==> src/rtl/rob_wb_arbiter_pkg.sv <==
// Shared types for the ROB writeback arbiter: exception codes, the per-slot
// writeback payload and its reset value.
package rob_wb_arbiter_pkg;

  localparam int RobDepth = 32;
  localparam int RobIdW   = $clog2(RobDepth);
  localparam int ExpCodeW = 4;

  typedef enum logic [ExpCodeW-1:0] {
    EXP_NONE         = 4'd0,
    EXP_I_MISS_ALIGN = 4'd1,
    EXP_I_ACCESS     = 4'd2,
    EXP_ILLEGAL      = 4'd3,
    EXP_BREAK        = 4'd4,
    EXP_L_MISS_ALIGN = 4'd5,
    EXP_L_ACCESS     = 4'd6,
    EXP_S_MISS_ALIGN = 4'd7,
    EXP_S_ACCESS     = 4'd8,
    EXP_ECALL        = 4'd9
  } ExpCode_t;

  typedef struct packed {
    logic [RobIdW-1:0] rob_id;
    logic              exp_;
    ExpCode_t          exp_code;
    logic              pred_miss_;
    logic              jump_miss_;
  } WbReq_t;

  // Active-low flags idle high; id and code idle at zero.
  localparam WbReq_t WbReqRst = '{rob_id: '0, exp_: 1'b1, exp_code: EXP_NONE,
                                  pred_miss_: 1'b1, jump_miss_: 1'b1};

endpackage

==> src/rtl/rob_wb_arbiter_rr_select.sv <==
// Rotating-priority selector: grants the first valid bit at or after ptr_i,
// wrapping at NREQ. A constant zero pointer gives fixed lowest-index priority.
module rr_select #(
  parameter  int NREQ = 4,
  localparam int PW   = $clog2(NREQ)
) (
  input  logic [NREQ-1:0] vld_i,
  input  logic [PW-1:0]   ptr_i,
  output logic [NREQ-1:0] gnt_o,
  output logic [PW-1:0]   gnt_idx_o
);

  logic          found;
  logic [PW-1:0] idx;

  always_comb begin
    gnt_o     = '0;
    gnt_idx_o = '0;
    found     = 1'b0;
    idx       = '0;
    for (int off = 0; off < NREQ; off++) begin
      idx = PW'((int'(ptr_i) + off) % NREQ);
      if (!found && vld_i[idx]) begin
        found      = 1'b1;
        gnt_o[idx] = 1'b1;
        gnt_idx_o  = idx;
      end
    end
  end

endmodule

==> src/rtl/rob_wb_arbiter.sv <==
// Collects completions from NREQ execution units into one registered ROB
// writeback port. Define WB_ARB_ROUND_ROBIN_EN for rotating priority.
module rob_wb_arbiter
  import rob_wb_arbiter_pkg::*;
#(
  parameter  int NREQ      = 4,
  parameter  int ROB_DEPTH = RobDepth,
  localparam int ROB       = $clog2(ROB_DEPTH),
  localparam int PW        = $clog2(NREQ)
) (
  input  logic                     clk,
  input  logic                     reset_,
  input  logic                     flush_,
  input  logic [NREQ-1:0]          req_e_,
  input  logic [NREQ*ROB-1:0]      req_rob_id,
  input  logic [NREQ-1:0]          req_exp_,
  input  logic [NREQ*ExpCodeW-1:0] req_exp_code,
  input  logic [NREQ-1:0]          req_pred_miss_,
  input  logic [NREQ-1:0]          req_jump_miss_,
  output logic [NREQ-1:0]          req_busy,
  output logic                     wb_e_,
  output logic [ROB-1:0]           wb_rob_id,
  output logic                     wb_exp_,
  output logic [ExpCodeW-1:0]      wb_exp_code,
  output logic                     wb_pred_miss_,
  output logic                     wb_jump_miss_
);

  logic [NREQ-1:0] vld_q, vld_d;
  WbReq_t          slot_q [NREQ];
  WbReq_t          slot_d [NREQ];
  WbReq_t          wb_q, wb_d;
  logic            wb_e_q, wb_e_d;
  logic [NREQ-1:0] gnt;
  logic [PW-1:0]   gnt_idx;
  logic [PW-1:0]   ptr_sel;
  logic            gnt_any;

  rr_select #(.NREQ(NREQ)) u_rr_select (
    .vld_i     (vld_q),
    .ptr_i     (ptr_sel),
    .gnt_o     (gnt),
    .gnt_idx_o (gnt_idx)
  );

  assign gnt_any = |gnt;

`ifdef WB_ARB_ROUND_ROBIN_EN
  logic [PW-1:0] ptr_q, ptr_d;

  // Pointer is left alone on flush so fairness carries across the flush.
  always_comb begin
    ptr_d = ptr_q;
    if (flush_ && gnt_any)
      ptr_d = (gnt_idx == PW'(NREQ - 1)) ? '0 : gnt_idx + 1'b1;
  end

  always_ff @(posedge clk or negedge reset_) begin
    if (!reset_) ptr_q <= '0;
    else         ptr_q <= ptr_d;
  end

  assign ptr_sel = ptr_q;
`else
  assign ptr_sel = '0;
`endif

  always_comb begin
    vld_d  = vld_q;
    slot_d = slot_q;
    wb_d   = wb_q;
    wb_e_d = 1'b1;
    if (!flush_) begin
      vld_d = '0;
    end else begin
      if (gnt_any) begin
        wb_d   = slot_q[gnt_idx];
        wb_e_d = 1'b0;
      end
      vld_d = vld_q & ~gnt;
      // Load gated by the pre-grant valid: a slot granted now stays closed.
      for (int i = 0; i < NREQ; i++) begin
        if (!req_e_[i] && !vld_q[i]) begin
          vld_d[i]             = 1'b1;
          slot_d[i].rob_id     = RobIdW'(req_rob_id[i*ROB +: ROB]);
          slot_d[i].exp_       = req_exp_[i];
          slot_d[i].exp_code   = ExpCode_t'(req_exp_code[i*ExpCodeW +: ExpCodeW]);
          slot_d[i].pred_miss_ = req_pred_miss_[i];
          slot_d[i].jump_miss_ = req_jump_miss_[i];
        end
      end
    end
  end

  always_ff @(posedge clk or negedge reset_) begin
    if (!reset_) begin
      vld_q  <= '0;
      wb_e_q <= 1'b1;
      wb_q   <= WbReqRst;
      for (int i = 0; i < NREQ; i++) slot_q[i] <= WbReqRst;
    end else begin
      vld_q  <= vld_d;
      wb_e_q <= wb_e_d;
      wb_q   <= wb_d;
      for (int i = 0; i < NREQ; i++) slot_q[i] <= slot_d[i];
    end
  end

  assign req_busy      = vld_q;
  assign wb_e_         = wb_e_q;
  assign wb_rob_id     = ROB'(wb_q.rob_id);
  assign wb_exp_       = wb_q.exp_;
  assign wb_exp_code   = wb_q.exp_code;
  assign wb_pred_miss_ = wb_q.pred_miss_;
  assign wb_jump_miss_ = wb_q.jump_miss_;

endmodule

==> config.mk <==
export PLATFORM = asap7
export DESIGN_NAME = rob_wb_arbiter
export DESIGN_NICKNAME = d
export VERILOG_FILES = /design/src/rtl/rob_wb_arbiter_pkg.sv /design/src/rtl/rob_wb_arbiter_rr_select.sv /design/src/rtl/rob_wb_arbiter.sv
export SDC_FILE = /design/constraint.sdc
export NUM_CORES = 1
export LEC_CHECK = 0
export ABC_AREA = 0
export BUFFER_PORTS_ARGS = -buffer_cell BUFx4_ASAP7_75t_R
export CAP_MARGIN = 20
export CORE_ASPECT_RATIO = 1.2
export CORE_MARGIN = 0.75
export CORE_UTILIZATION = 40
export CORNER = BC
export DETAILED_ROUTE_END_ITERATION = 7
export PLACE_DENSITY = 0.61
export SYNTH_ARGS = -nofsm -noshare
export SYNTH_HDL_FRONTEND = slang
export SYNTH_SLANG_ARGS = --single-unit
==> constraint.sdc <==
# times in ps, capacitances in fF
create_clock -name clk -period 225 [get_ports clk]
set_input_delay 45 -clock clk [delete_from_list [all_inputs] [get_ports clk]]
set_output_delay 45 -clock clk [all_outputs]
set_load 5 [all_outputs]
# ---- Word level (Yosys, flattened, before mapping)
# Index checks and enable logic that the tools add are counted.
dict set report word_totals {
  out_inout_bits 17
  elab_cells 75
  reg_bits 65
  inputBits 55
}
dict set report classes {
  reduce_logical 24
  n_bitwise 3
  mux 20
  order_cmp 1
}
# cell n
set ops {}
lappend ops {{binary-select mux 12 bit (select 2 bit)} 1}
lappend ops {{2-to-1 mux 12 bit} 2}
lappend ops {{zero test 1 bit} 11}
lappend ops {{2-to-1 mux 1 bit} 11}
lappend ops {{AND reduction 2 bit} 5}
lappend ops {{2-to-1 mux 4 bit} 2}
lappend ops {{logical AND 1 bit} 7}
lappend ops {{2-to-1 mux 2 bit} 3}
lappend ops {{bitwise AND 4 bit} 1}
lappend ops {{NOT 4 bit} 1}
lappend ops {{OR reduction 4 bit} 1}
lappend ops {{greater-or-equal comparator 3 bit, second input constant} 1}
lappend ops {{2-to-1 mux 3 bit} 1}
lappend ops {{NOT 2 -> 3 bit} 1}

# ---- Logic depth before layout (Yosys ltp)
# Gate-level depths: netlist (run 1).
dict set report logic_depth {
  word_depth 14
  ltp_mapped 6
}

# ---- Modules after synthesis
# From an unflattened synthesis (run 1), not the netlist that was laid out.
dict set report hier_totals {
  cells_unflattened 380
  hier_area_um2 52.809
}
# module cells_per_inst area_per_inst_um2 seq_area_each_um2 n_inst
set modules_own_cells {}
lappend modules_own_cells {rob_wb_arbiter 348 49.310 24.640 1}
lappend modules_own_cells {rr_select 32 3.499 0.000 1}

# ---- Least setup slack after synthesis (run 1)
# Ideal clock, no wire load.
dict set report synth_path {
  path_type {register to register}
  from {register vld_q[1] (netlist: req_busy[1])}
  to {register wb_q, in the netlist wb_exp_}
  n_path_buf 1
  arrival_ps 153.1
  setup_ps 15.4
  path_slack_ps 56.5
  path_stages_with_launch 6
  cell_sequence {DFFASRHQNx1 -> INVx2 -> BUFx2 -> OR3x1 -> OA211x2 -> AOI22x1}
}
dict set report synth_between {
  elab_chain_cells 12
  word_cells_on_any_way 19
}
# item line_no
set synth_rtl {}
lappend synth_rtl {{from (decl)} rob_wb_arbiter.sv:29} ;# logic [NREQ-1:0] vld_q, vld_d;
lappend synth_rtl {{from (signal assigned)} rob_wb_arbiter.sv:102} ;# vld_q <= vld_d;
lappend synth_rtl {{logical AND 1 bit (*)} rob_wb_arbiter_rr_select.sv:23} ;# if (!found && vld_i[idx]) begin
lappend synth_rtl {{2-to-1 mux 1 bit} rob_wb_arbiter_rr_select.sv:23}
lappend synth_rtl {{zero test 1 bit} rob_wb_arbiter_rr_select.sv:23}
lappend synth_rtl {{logical AND 1 bit} rob_wb_arbiter_rr_select.sv:23}
lappend synth_rtl {{2-to-1 mux 1 bit} rob_wb_arbiter_rr_select.sv:23}
lappend synth_rtl {{zero test 1 bit} rob_wb_arbiter_rr_select.sv:23}
lappend synth_rtl {{logical AND 1 bit} rob_wb_arbiter_rr_select.sv:23}
lappend synth_rtl {{2-to-1 mux 2 bit} rob_wb_arbiter_rr_select.sv:23}
lappend synth_rtl {{NOT 2 -> 3 bit (not written as such)} rob_wb_arbiter.sv:77} ;# wb_d = slot_q[gnt_idx];
lappend synth_rtl {{binary-select mux 12 bit (select 2 bit)} rob_wb_arbiter.sv:77}
lappend synth_rtl {{2-to-1 mux 12 bit (not written as such) (2 in a row)} rob_wb_arbiter.sv:77}
lappend synth_rtl {{to (signal assigned)} rob_wb_arbiter.sv:99} ;# wb_q <= WbReqRst;
lappend synth_rtl {{to (signal assigned)} rob_wb_arbiter.sv:104} ;# wb_q <= wb_d;
lappend synth_rtl {{to (decl)} rob_wb_arbiter.sv:32} ;# WbReq_t wb_q, wb_d;
# Mark *: on every way between the ends. The rest lies on a longest branch, timed or not. The select of a mux whose other input is x is not followed.
# A chain may end at the register's enable or synchronous reset.

# ---- Worst setup path in the final report (run 1)
dict set report layout_path {
  from {register vld_q[1] (netlist: req_busy[1])}
  to {output req_busy[1]}
}
# item line_no
set layout_rtl {}
lappend layout_rtl {{to (decl)} rob_wb_arbiter.sv:20} ;# output logic [NREQ-1:0] req_busy,
# No word-level cell between the ends.

==> reports/summary.txt, run 1 <==
RSZ-0062 raised after global routing: false
hold_buf cts: 0
Cell Area, Synth: 45.7 um^2
Reg area: 24.6 um^2
LEAKAGE: 27.3 nW
worst r2r src: req_busy[2]
crit start category: flop
status: finished clean
worst-skew pair later-pin latency: 45 ps
Die X: 11.3 um
Final period util: 91.3%
first-pass GRT wire length: 1400 um
H-tree depth: 3
Sink Count: 65
Worst-path clk slew: 15 ps
die area: 149 um^2
setup TNS: 0 ps
DRT iter0 DRCs: 60
Synth cell types: 18
GRT Overall Usage: 7.41%
final wirelength: 874 um
pre-CTS setup slack: 23.3 ps
M4 WL: 74 um
multi-input logic area: 17.6 um^2
clock root cell: BUFx4
Post-route DRC: 0
DP Area: 57.0 um^2
max-cap violation count: 0
endpoints failing setup: 0
total CTS buffers: 9
port bufs: 71
crit path kind: flop to output pin
crit path DAT: 160 ps
Rows: 43
synthesized area per cell: 0.154 um^2
Worst Tran Pin Value: 137 ps
Area growth, synth to finish: 29.2%
relative slew slack: 57.0%
vias in the first global route: 3,010
CTS resizes: 0
chip height: 13.2 um
share of layout cells above drive strength 1: 30.3%
GP Congestion: 0.556
most frequent cell after synthesis: DFFASRHQNx1
Post-CTS Setup Inserts: 1
number of antenna diodes: 0
# fillers: 637
asr flop ratio synth: 100%
Avg Vias per Cell: 6.13
clock skew: 2.50 ps
Max Slew Vio Count: 0
Synth area leaders: DFFASRHQNx1 (54%), AO21x1 (9.0%), NOR2x1 (9.0%)
Syn. warnings: 1
Post-DRT Antenna Nets: 0
Synth Flop Type: DFFASRHQNx1
vias: 3,177
number of I/O pins: 72
post-synthesis sequential element count: 65
pwr/cell area: 21,600 nW/um^2
Syn Inst Count: 296
wl on M2: 355 um
Tot Pwr: 0.00127 W
synth cell count leaders: DFFASRHQNx1 (65), AO21x1 (47), NOR2x1 (47), OA211x2 (27), OR3x1 (25)
Setup crit end kind: output pin
maximum vdd drop: 6.91 mV
sequential share of the synthesized area: 54.0%
FF-to-FF path depth: 5
WL/cell: 1.69 um
largest net degree at the start of global routing: 45
worst-case clock buffer depth: 2
Hold Fails Final Rpt: 0
peak fanout along the critical path: 15
Yosys top cell area share: 54.0%
Core ar.: 113 um^2
M3 routed WL: 409 um
first-pass iteration count of the detailed router: 4
starting density of the core: 40.5%
Tmin final: 205 ps
Synth area leader: DFFASRHQNx1
Remaining Overflow, GRT: 0
Setup crit start: req_busy[1]
Post-DP HPWL: 661 um
flop2flop setup slack: 32 ps
fin area: 59.0 um^2
Worst Path Required: 180 ps
Final nets: 483
final worst slack: 19.6 ps
worst hold path class: input pin to async pin
final design utilization: 52.3%
fmax: 4.87 GHz
CTS tree: done
power by group:
| group | internal [W] | switching (W) | total [W] |
|---|---|---|---|
| combinational | 0.000195 | 0.000181 | 0.000376 |
| sequential | 0.000475 | 0.0000737 | 0.000548 |
| clock | 0.000202 | 0.000147 | 0.000349 |
critical path, stage by stage, from the launching register on:
cell and delay, ps:
DFFASRHQNx1 54, INVx2 28, BUFx4 30
state kept, by name, summed over array words and instances, names as in the netlist:
signal and cells:
wb_rob_id 5, wb_pred_miss_ 1, wb_exp_code 4, req_busy 4
slot_q 48, wb_exp_ 1, wb_e_ 1, wb_jump_miss_ 1
area by class of cell:
class	count	share of cell area [%]
inverter	24	1.85
tie	65	4.82
clock inverter	1	0.124
clock buffer	14	3.06
sequential	65	41.8
tap	86	4.25
multi-input combinational	181	29.9
timing repair buffer	82	14.2
through the flow:
step | hold WS (ps) | cells
after global routing | 3.49 | 518
final | 3.41 | 518
after floorplan | 19.2 | 360
after CTS | 12.3 | 518
after detailed placement | 38.9 | 502
after global placement | 38.8 | 502
final timing paths:
kind	endpoint
max	req_busy[1]
min	slot_q[28]
max reg2reg	wb_exp_code[1]
min reg2reg	wb_exp_code[3]
max in group asynchronous	slot_q[32]
min in group clk	slot_q[18]
kinds of logic (layout without fill, tap and decap cells):
kind of cell	Yosys count	after routing	synth area share, %
buf+inv	49	121	7.28
simple gates	93	93	18.5
flops	65	65	54.0
other cells	1	65	0.0958
compound gates	88	88	20.2
per-layer routing:
| layer | GRT usage, % | vias to the layer above | share of wire, % |
|---|---|---|---|
| M7 | 0 | - | 0 |
| M6 | 0 | 0 | 0 |
| M4 | 1.79 | 47 | 8.5 |
| M2 | 18.4 | 1720 | 41 |
| M3 | 13.3 | 191 | 47 |
| M5 | 3.35 | 0 | 4.0 |
| M1 | - | 1219 | - |
layout by cell type, fill, tap and decap left out:
| cell | instances |
|---|---|
| BUFx2 | 1 |
| TIEHIx1 | 65 |
| INVx2 | 3 |
| BUFx3 | 8 |
| OA211x2 | 27 |
| OR3x1 | 25 |
| AOI22x1 | 12 |
| INVx1 | 21 |
| AO21x1 | 47 |
| BUFx4 | 80 |
| BUFx6f | 3 |
| INVx3 | 1 |
| OR4x1 | 12 |
| OA21x2 | 2 |
| BUFx12 | 2 |
| AND3x1 | 4 |
| NOR2x1 | 47 |
| BUFx8 | 2 |
| DFFASRHQNx1 | 65 |
| NAND2x1 | 3 |
| NAND2x2 | 2 |
(Power assumes the default switching activity.)
==> run 2, diff against run 1 <==
Settings changed: PLACE_DENSITY 0.61 to 0.6, SYNTH_HIERARCHICAL set to 1, SYNTH_MINIMUM_KEEP_SIZE set to 0.
==> reports/summary.txt, run 2 <==
status: finished clean (unchanged)
GRT Overall Usage: 8.52% (was 7.41%)
most frequent cell after synthesis: INVx1 (was DFFASRHQNx1)
Setup crit end kind: flop (was output pin)
Max Slew Vio Count: 0 (unchanged)
synthesized area per cell: 0.139 um^2 (was 0.154 um^2)
first-pass iteration count of the detailed router: 4 (unchanged)
Syn. warnings: 33 (was 1)
Yosys top cell area share: 46.7% (was 54.0%)
hold_buf cts: 0 (unchanged)
worst-skew pair later-pin latency: 45 ps (about the same)
Remaining Overflow, GRT: 0 (unchanged)
Area growth, synth to finish: 27.1% (was 29.2%)
largest family of logic cells by synthesized area: compound AO/OA/AOI/OAI gates (unchanged)
Tmin final: 221 ps (was 205 ps)
placed insts: 598 (was 502)
non-filler cells, final: 618 (was 518)
Hold Fails Final Rpt: 0 (unchanged)
fmax: 4.53 GHz (was 4.87 GHz)
final hold slack: 12.0 ps (was 3.41 ps)
Synth area leader: DFFASRHQNx1 (unchanged)
crit path cell chain: INVx2 > NAND2x2 > AO21x1 > OA211x2 > OR4x2 > BUFx3 > AO21x1 > OA31x2 (was INVx2 > BUFx4)
crit-path most repeated cell: AO21x1
number of I/O pins: 72 (unchanged)
compound-gate portion of the synthesized area: 24.7% (was 20.2%)
FF-to-FF End: wb_exp_code[1] (unchanged)
port bufs: 71 (unchanged)
post-synthesis simple-gate area fraction: 16.6% (was 18.5%)
most frequent cells in the layout: BUFx4 (80), INVx1 (70), AO21x1 (66) (was BUFx4 (80), DFFASRHQNx1 (65), TIEHIx1 (65))
Largest register FFs: 48 (unchanged)
H-tree depth: 3 (unchanged)
Syn Inst Count: 380 (was 296)
Worst Tran Pin Value: 130 ps (was 137 ps)
Post-DRT Antenna Nets: 0 (unchanged)
endpoints failing setup: 0 (unchanged)
combinational group share of total power: 36.4% (was 29.5%)
relative slew slack: 59.5% (was 57.0%)
switching fraction of total power: 31.7% (was 31.5%)
die area: 169 um^2 (was 149 um^2)
pwr/cell area: 21,600 nW/um^2 (about the same)
vias in the first global route: 3,784 (was 3,010)
XOR/XNOR Fraction of Synth Area: 0% (unchanged)
Top delay family on crit path: compound AO/OA/AOI/OAI gates (was buffers and inverters)
Die X: 12.0 um (was 11.3 um)
Int Pwr: 0.000989 W (was 0.000872 W)
CTS tree: done (unchanged)
FF-to-FF path depth: 8 (was 5)
flop2flop setup slack: 4 ps (was 32 ps)
Rows: 46 (was 43)
Sink Count: 65 (unchanged)
vias: 3,919 (was 3,177)
crit path kind: flop to flop (was flop to output pin)
total CTS buffers: 9 (unchanged)
maximum vdd drop: 7.48 mV (was 6.91 mV)
RSZ-0062 raised after global routing: false (unchanged)
adder-cell share of the synthesized area: 0% (unchanged)
Worst-path clk slew: 16 ps (was 15 ps)
Clock power frac: 27.2% (was 27.4%)
Final nets: 577 (was 483)
delay of the slowest critical-path stage: 46 ps (was 54 ps)
chip height: 14.1 um (was 13.2 um)
crit path DAT: 262 ps (was 160 ps)
LEAKAGE: 31.8 nW (was 27.3 nW)
Post-route DRC: 0 (unchanged)
worst r2r src: req_busy[0] (was req_busy[2])
Psw: 0.000460 W (was 0.000402 W)
clock skew: 2.36 ps (was 2.50 ps)
post-synthesis sequential element count: 65 (unchanged)
sequential share of the synthesized area: 46.7% (was 54.0%)
Avg Vias per Cell: 6.34 (was 6.13)
clock root cell: BUFx4 (unchanged)
largest net degree at the start of global routing: 58 (was 45)
starting density of the core: 40.6% (was 40.5%)
peak fanout along the critical path: 12 (was 15)
first-pass GRT wire length: 1820 um (was 1400 um)
final design utilization: 51.6% (was 52.3%)
final wirelength: 1160 um (was 874 um)
Synth area leaders: DFFASRHQNx1 (47%), AO21x1 (11%), AND4x1 (9.3%) (was DFFASRHQNx1 (54%), AO21x1 (9.0%), NOR2x1 (9.0%))
asr flop ratio synth: 100% (unchanged)
Final period util: 98.1% (was 91.3%)
GP Congestion: 0.540 (was 0.556)
Synth cell types: 29 (was 18)
Post-DP HPWL: 865 um (was 661 um)
Flop pwr share: 36.5% (was 43.0%)
worst hold path class: input pin to async pin (unchanged)
max-cap violation count: 0 (unchanged)
# fillers: 734 (was 637)
number of antenna diodes: 0 (unchanged)
Cell Area, Synth: 52.8 um^2 (was 45.7 um^2)
Synth Flop Type: DFFASRHQNx1 (unchanged)
DRT iter0 DRCs: 218 (was 60)
Core ar.: 130 um^2 (was 113 um^2)
slowest CP cell: DFFASRHQNx1 (unchanged)
commonest non-fill, non-tap cell in the layout: BUFx4 (unchanged)
share of layout cells above drive strength 1: 30.6% (was 30.3%)
WL/cell: 1.87 um (was 1.69 um)
worst-case clock buffer depth: 2 (unchanged)
crit start category: flop (unchanged)
CTS resizes: 0 (unchanged)
Tot Pwr: 0.00145 W (was 0.00127 W)
WP buf/inv: 2 (unchanged)
Largest Register: slot_q (unchanged)
synth cell count leaders: INVx1 (72), AO21x1 (66), DFFASRHQNx1 (65), AND4x1 (48) (was DFFASRHQNx1 (65), AO21x1 (47), NOR2x1 (47), OA211x2 (27), OR3x1 (25))
Worst Path Required: 266 ps (was 180 ps)
## run 2: power by group through the flow
| stage | clock network (W) | registers [W] | logic, W |
|---|---|---|---|
| 2_1_floorplan | 0 | 0.000532 | 0.000391 |
| 3_3_place_gp | 0 | 0.000537 | 0.000516 |
| 3_5_place_dp | 0 | 0.000538 | 0.000519 |
| 4_1_cts | 0.000397 | 0.000529 | 0.000526 |
| 5_1_grt | 0.000412 | 0.000532 | 0.000549 |
| 6_report | 0.000393 | 0.000528 | 0.000527 |
## run 2: what timing repair did
item                       4_1_cts  5_1_grt
pin swaps                        1        0
setup buffers                    3        2
setup endpoints to repair        3        1
## run 2: metal layers
metal  vias to the layer above  global-route usage, %  wire (um)
M7                           -                      0          0
M6                           0                      0          0
M5                           0                   3.72         57
M4                          59                   1.93         80
M3                         213                   16.7        569
M2                        2135                   19.4        452
M1                        1512                      -          -
## run 2: worst max-delay path by stage
| stage | from | end | slack, ps | cells past startpoint |
|---|---|---|---|---|
| CTS | req_busy[0] | wb_rob_id[3] | 7 | 8 |
| finish | req_busy[0] | wb_exp_code[1] | 4 | 8 |
| detailed placement | req_busy[0] | wb_jump_miss_ | 0.8 | 7 |
| global placement | req_busy[0] | wb_jump_miss_ | 3 | 7 |
| floorplan | req_busy[0] | wb_exp_ | -15 | 9 |
| global route | req_busy[0] | wb_rob_id[1] | 0.8 | 8 |
## run 2: layout make-up
class	count	area (um^2)	share of cell area, %
tap	92	2.68	4.00
sequential	65	24.6	36.7
clock buffer	15	2.14	3.19
timing repair buffer	91	9.17	13.7
inverter	75	3.46	5.15
tie	73	3.19	4.76
multi-input combinational	207	21.8	32.5
## run 2: worst reg2reg max path: cells and delay by family (launching register included)
family / cells / stage delay [ps]
compound gates: 4 / 85
buf+inv: 2 / 42
simple gates: 2 / 43
flops: 1 / 46
## run 2: kinds of logic after synthesis
family | count (synthesis)
AND/OR/NAND/NOR | 90
other | 2
buffers and inverters | 106
AO/OA/AOI/OAI | 117
flip-flops | 65
## run 2: per-stage QoR
step,instance area (um^2),worst slack [ps],setup TNS (ps)
3_5_place_dp,64.5,0.798,0
3_3_place_gp,64.5,3.49,0
6_report,67.1,4.24,0
5_1_grt,67.1,0.786,0
2_1_floorplan,56.0,-15.1,-150
4_1_cts,66.9,7.10,0
==> run 3, diff against run 2 <==
==> constraint.sdc (replaced) <==
# times in ps, capacitances in fF
create_clock -name clk -period 225 [get_ports clk]
set_input_delay 56.25 -clock clk [delete_from_list [all_inputs] [get_ports clk]]
set_output_delay 56.25 -clock clk [all_outputs]
set_load 5 [all_outputs]
==> reports/summary.txt, run 3 (synthesis results as in run 2) <==
final wirelength: 1140 um (was 1160 um)
Post-DRT Antenna Nets: 0 (unchanged)
Avg Vias per Cell: 6.37 (was 6.34)
combinational group share of total power: 38.7% (was 36.4%)
Int Pwr: 0.000902 W (was 0.000989 W)
worst-skew pair later-pin latency: 46 ps (was 45 ps)
largest net degree at the start of global routing: 57 (was 58)
Final nets: 579 (was 577)
M4 WL: 79 um (was 80 um)
Core ar.: 130 um^2 (unchanged)
LEAKAGE: 31.4 nW (was 31.8 nW)
switching fraction of total power: 33.9% (was 31.7%)
GP Congestion: 0.540 (about the same)
Setup crit end kind: flop (unchanged)
first-pass GRT wire length: 1790 um (was 1820 um)
WL/cell: 1.84 um (was 1.87 um)
DP Area: 64.5 um^2 (unchanged)
starting density of the core: 40.6% (unchanged)
Die X: 12.0 um (unchanged)
fmax: 4.54 GHz (was 4.53 GHz)
Max Slew Vio Count: 0 (unchanged)
maximum vdd drop: 6.85 mV (was 7.48 mV)
Hold Fails Final Rpt: 0 (unchanged)
clock skew: 2.61 ps (was 2.36 ps)
pwr/cell area: 20,500 nW/um^2 (was 21,600 nW/um^2)
total CTS buffers: 9 (unchanged)
relative slew slack: 63.6% (was 59.5%)
CTS tree: done (unchanged)
number of I/O pins: 72 (unchanged)
wl on M2: 459 um (was 452 um)
port bufs: 71 (unchanged)
share of layout cells above drive strength 1: 30.7% (was 30.6%)
Flop pwr share: 38.6% (was 36.5%)
Final period util: 97.9% (was 98.1%)
most frequent cells in the layout: BUFx4 (80), INVx1 (70), AO21x1 (66) (unchanged)
fin area: 66.8 um^2 (was 67.1 um^2)
final hold slack: 28.6 ps (was 12.0 ps)
hold_buf cts: 0 (unchanged)
Worst Tran Pin Value: 117 ps (was 130 ps)
status: finished clean (unchanged)
Post-route DRC: 0 (unchanged)
endpoints failing setup: 0 (unchanged)
first-pass iteration count of the detailed router: 4 (unchanged)
number of antenna diodes: 0 (unchanged)
Largest register FFs: 48 (unchanged)
# fillers: 718 (was 734)
Post-DP HPWL: 832 um (was 865 um)
Worst Path Required: 257 ps (was 266 ps)
H-tree depth: 3 (unchanged)
max-cap violation count: 0 (unchanged)
Clock power frac: 22.6% (was 27.2%)
commonest non-fill, non-tap cell in the layout: BUFx4 (unchanged)
chip height: 14.1 um (unchanged)
M3 routed WL: 557 um (was 569 um)
Tmin final: 220 ps (was 221 ps)
Sink Count: 65 (unchanged)
Psw: 0.000463 W (was 0.000460 W)
vias in the first global route: 3,615 (was 3,784)
Remaining Overflow, GRT: 0 (unchanged)
crit path kind: flop to flop (unchanged)
Rows: 46 (unchanged)
worst hold path class: input pin to async pin (unchanged)
clock root cell: BUFx4 (unchanged)
DRT iter0 DRCs: 152 (was 218)
Largest Register: slot_q (unchanged)
Worst-path clk slew: 16 ps (about the same)
GRT Overall Usage: 8.33% (was 8.52%)
crit start category: flop (unchanged)
die area: 169 um^2 (unchanged)
vias: 3,940 (was 3,919)
worst-case clock buffer depth: 2 (unchanged)
Area growth, synth to finish: 26.4% (was 27.1%)
crit path DAT: 252 ps (was 262 ps)
peak fanout along the critical path: 8 (was 12)
==> run 3: layout make-up <==
| type | instances | area (um^2) | area share, % |
|---|---|---|---|
| tie | 73 | 3.19 | 4.78 |
| tap | 92 | 2.68 | 4.02 |
| sequential | 65 | 24.6 | 36.9 |
| inverter | 75 | 3.47 | 5.20 |
| multi-input combinational | 207 | 21.8 | 32.7 |
| timing repair buffer | 93 | 9.40 | 14.1 |
| clock buffer | 12 | 1.40 | 2.10 |
| clock inverter | 2 | 0.160 | 0.240 |
==> run 3: worst paths after layout <==
path,end,depth (start not counted),slack [ps],startpoint
hold reg to reg,slot_q[15],1,41,slot_q[15]
min in group clk,slot_q[12],3,37,req_jump_miss_[2]
setup reg to reg,wb_pred_miss_,8,5,req_busy[0]
hold / removal,wb_rob_id[1],1,29,reset_
setup / recovery,wb_pred_miss_,8,5,req_busy[0]
max in group asynchronous,slot_q[31],2,133,reset_
==> run 3: per-layer routing <==
metal	part of all wire, %	global-route usage, %
M7	0	0
M6	0	0
M5	4.0	2.94
M4	6.9	2.07
M3	49	16.5
M2	40	19.2
==> run 3: power groups by stage <==
stage	Sequential, W	Combinational [W]	Clock, W
6_report	0.000528	0.000529	0.000309
5_1_grt	0.000532	0.000551	0.000325
4_1_cts	0.000528	0.000523	0.000312
3_5_place_dp	0.000537	0.000518	0
3_3_place_gp	0.000537	0.000515	0
2_1_floorplan	0.000532	0.000391	0
==> run 3: metrics by stage <==
step | setup slack (ps) | setup TNS, ps | std cells | power, W | utilization (%)
after floorplan | -15.1 | -150 | 451 | 0.000923 | -
after global placement | -0.255 | -0.255 | 598 | 0.00105 | 49.6
after detailed placement | -3.14 | -8.53 | 598 | 0.00106 | 49.6
after CTS | 1.12 | 0 | 614 | 0.00136 | 50.9
after global routing | -0.158 | -0.158 | 619 | 0.00141 | 51.3
final | 4.68 | 0 | 619 | 0.00137 | 51.3
==> run 3: worst max-delay path: stages (launching register included) <==
cell,delay [ps]
DFFASRHQNx1,49
INVx3,17
NAND2x2,8
AO21x1,14
OA211x2,28
OR4x2,33
NAND2x2,17
BUFx3,18
OA31x2,20
==> run 3: repair_timing <==
| action | 4_1_cts | 5_1_grt |
|---|---|---|
| endpoints found under the setup margin | 12 | 12 |
| setup buffers | 2 | 4 |
| resized for setup | 0 | 4 |
| pin swaps | 1 | 1 |
| gates cloned | 0 | 1 |
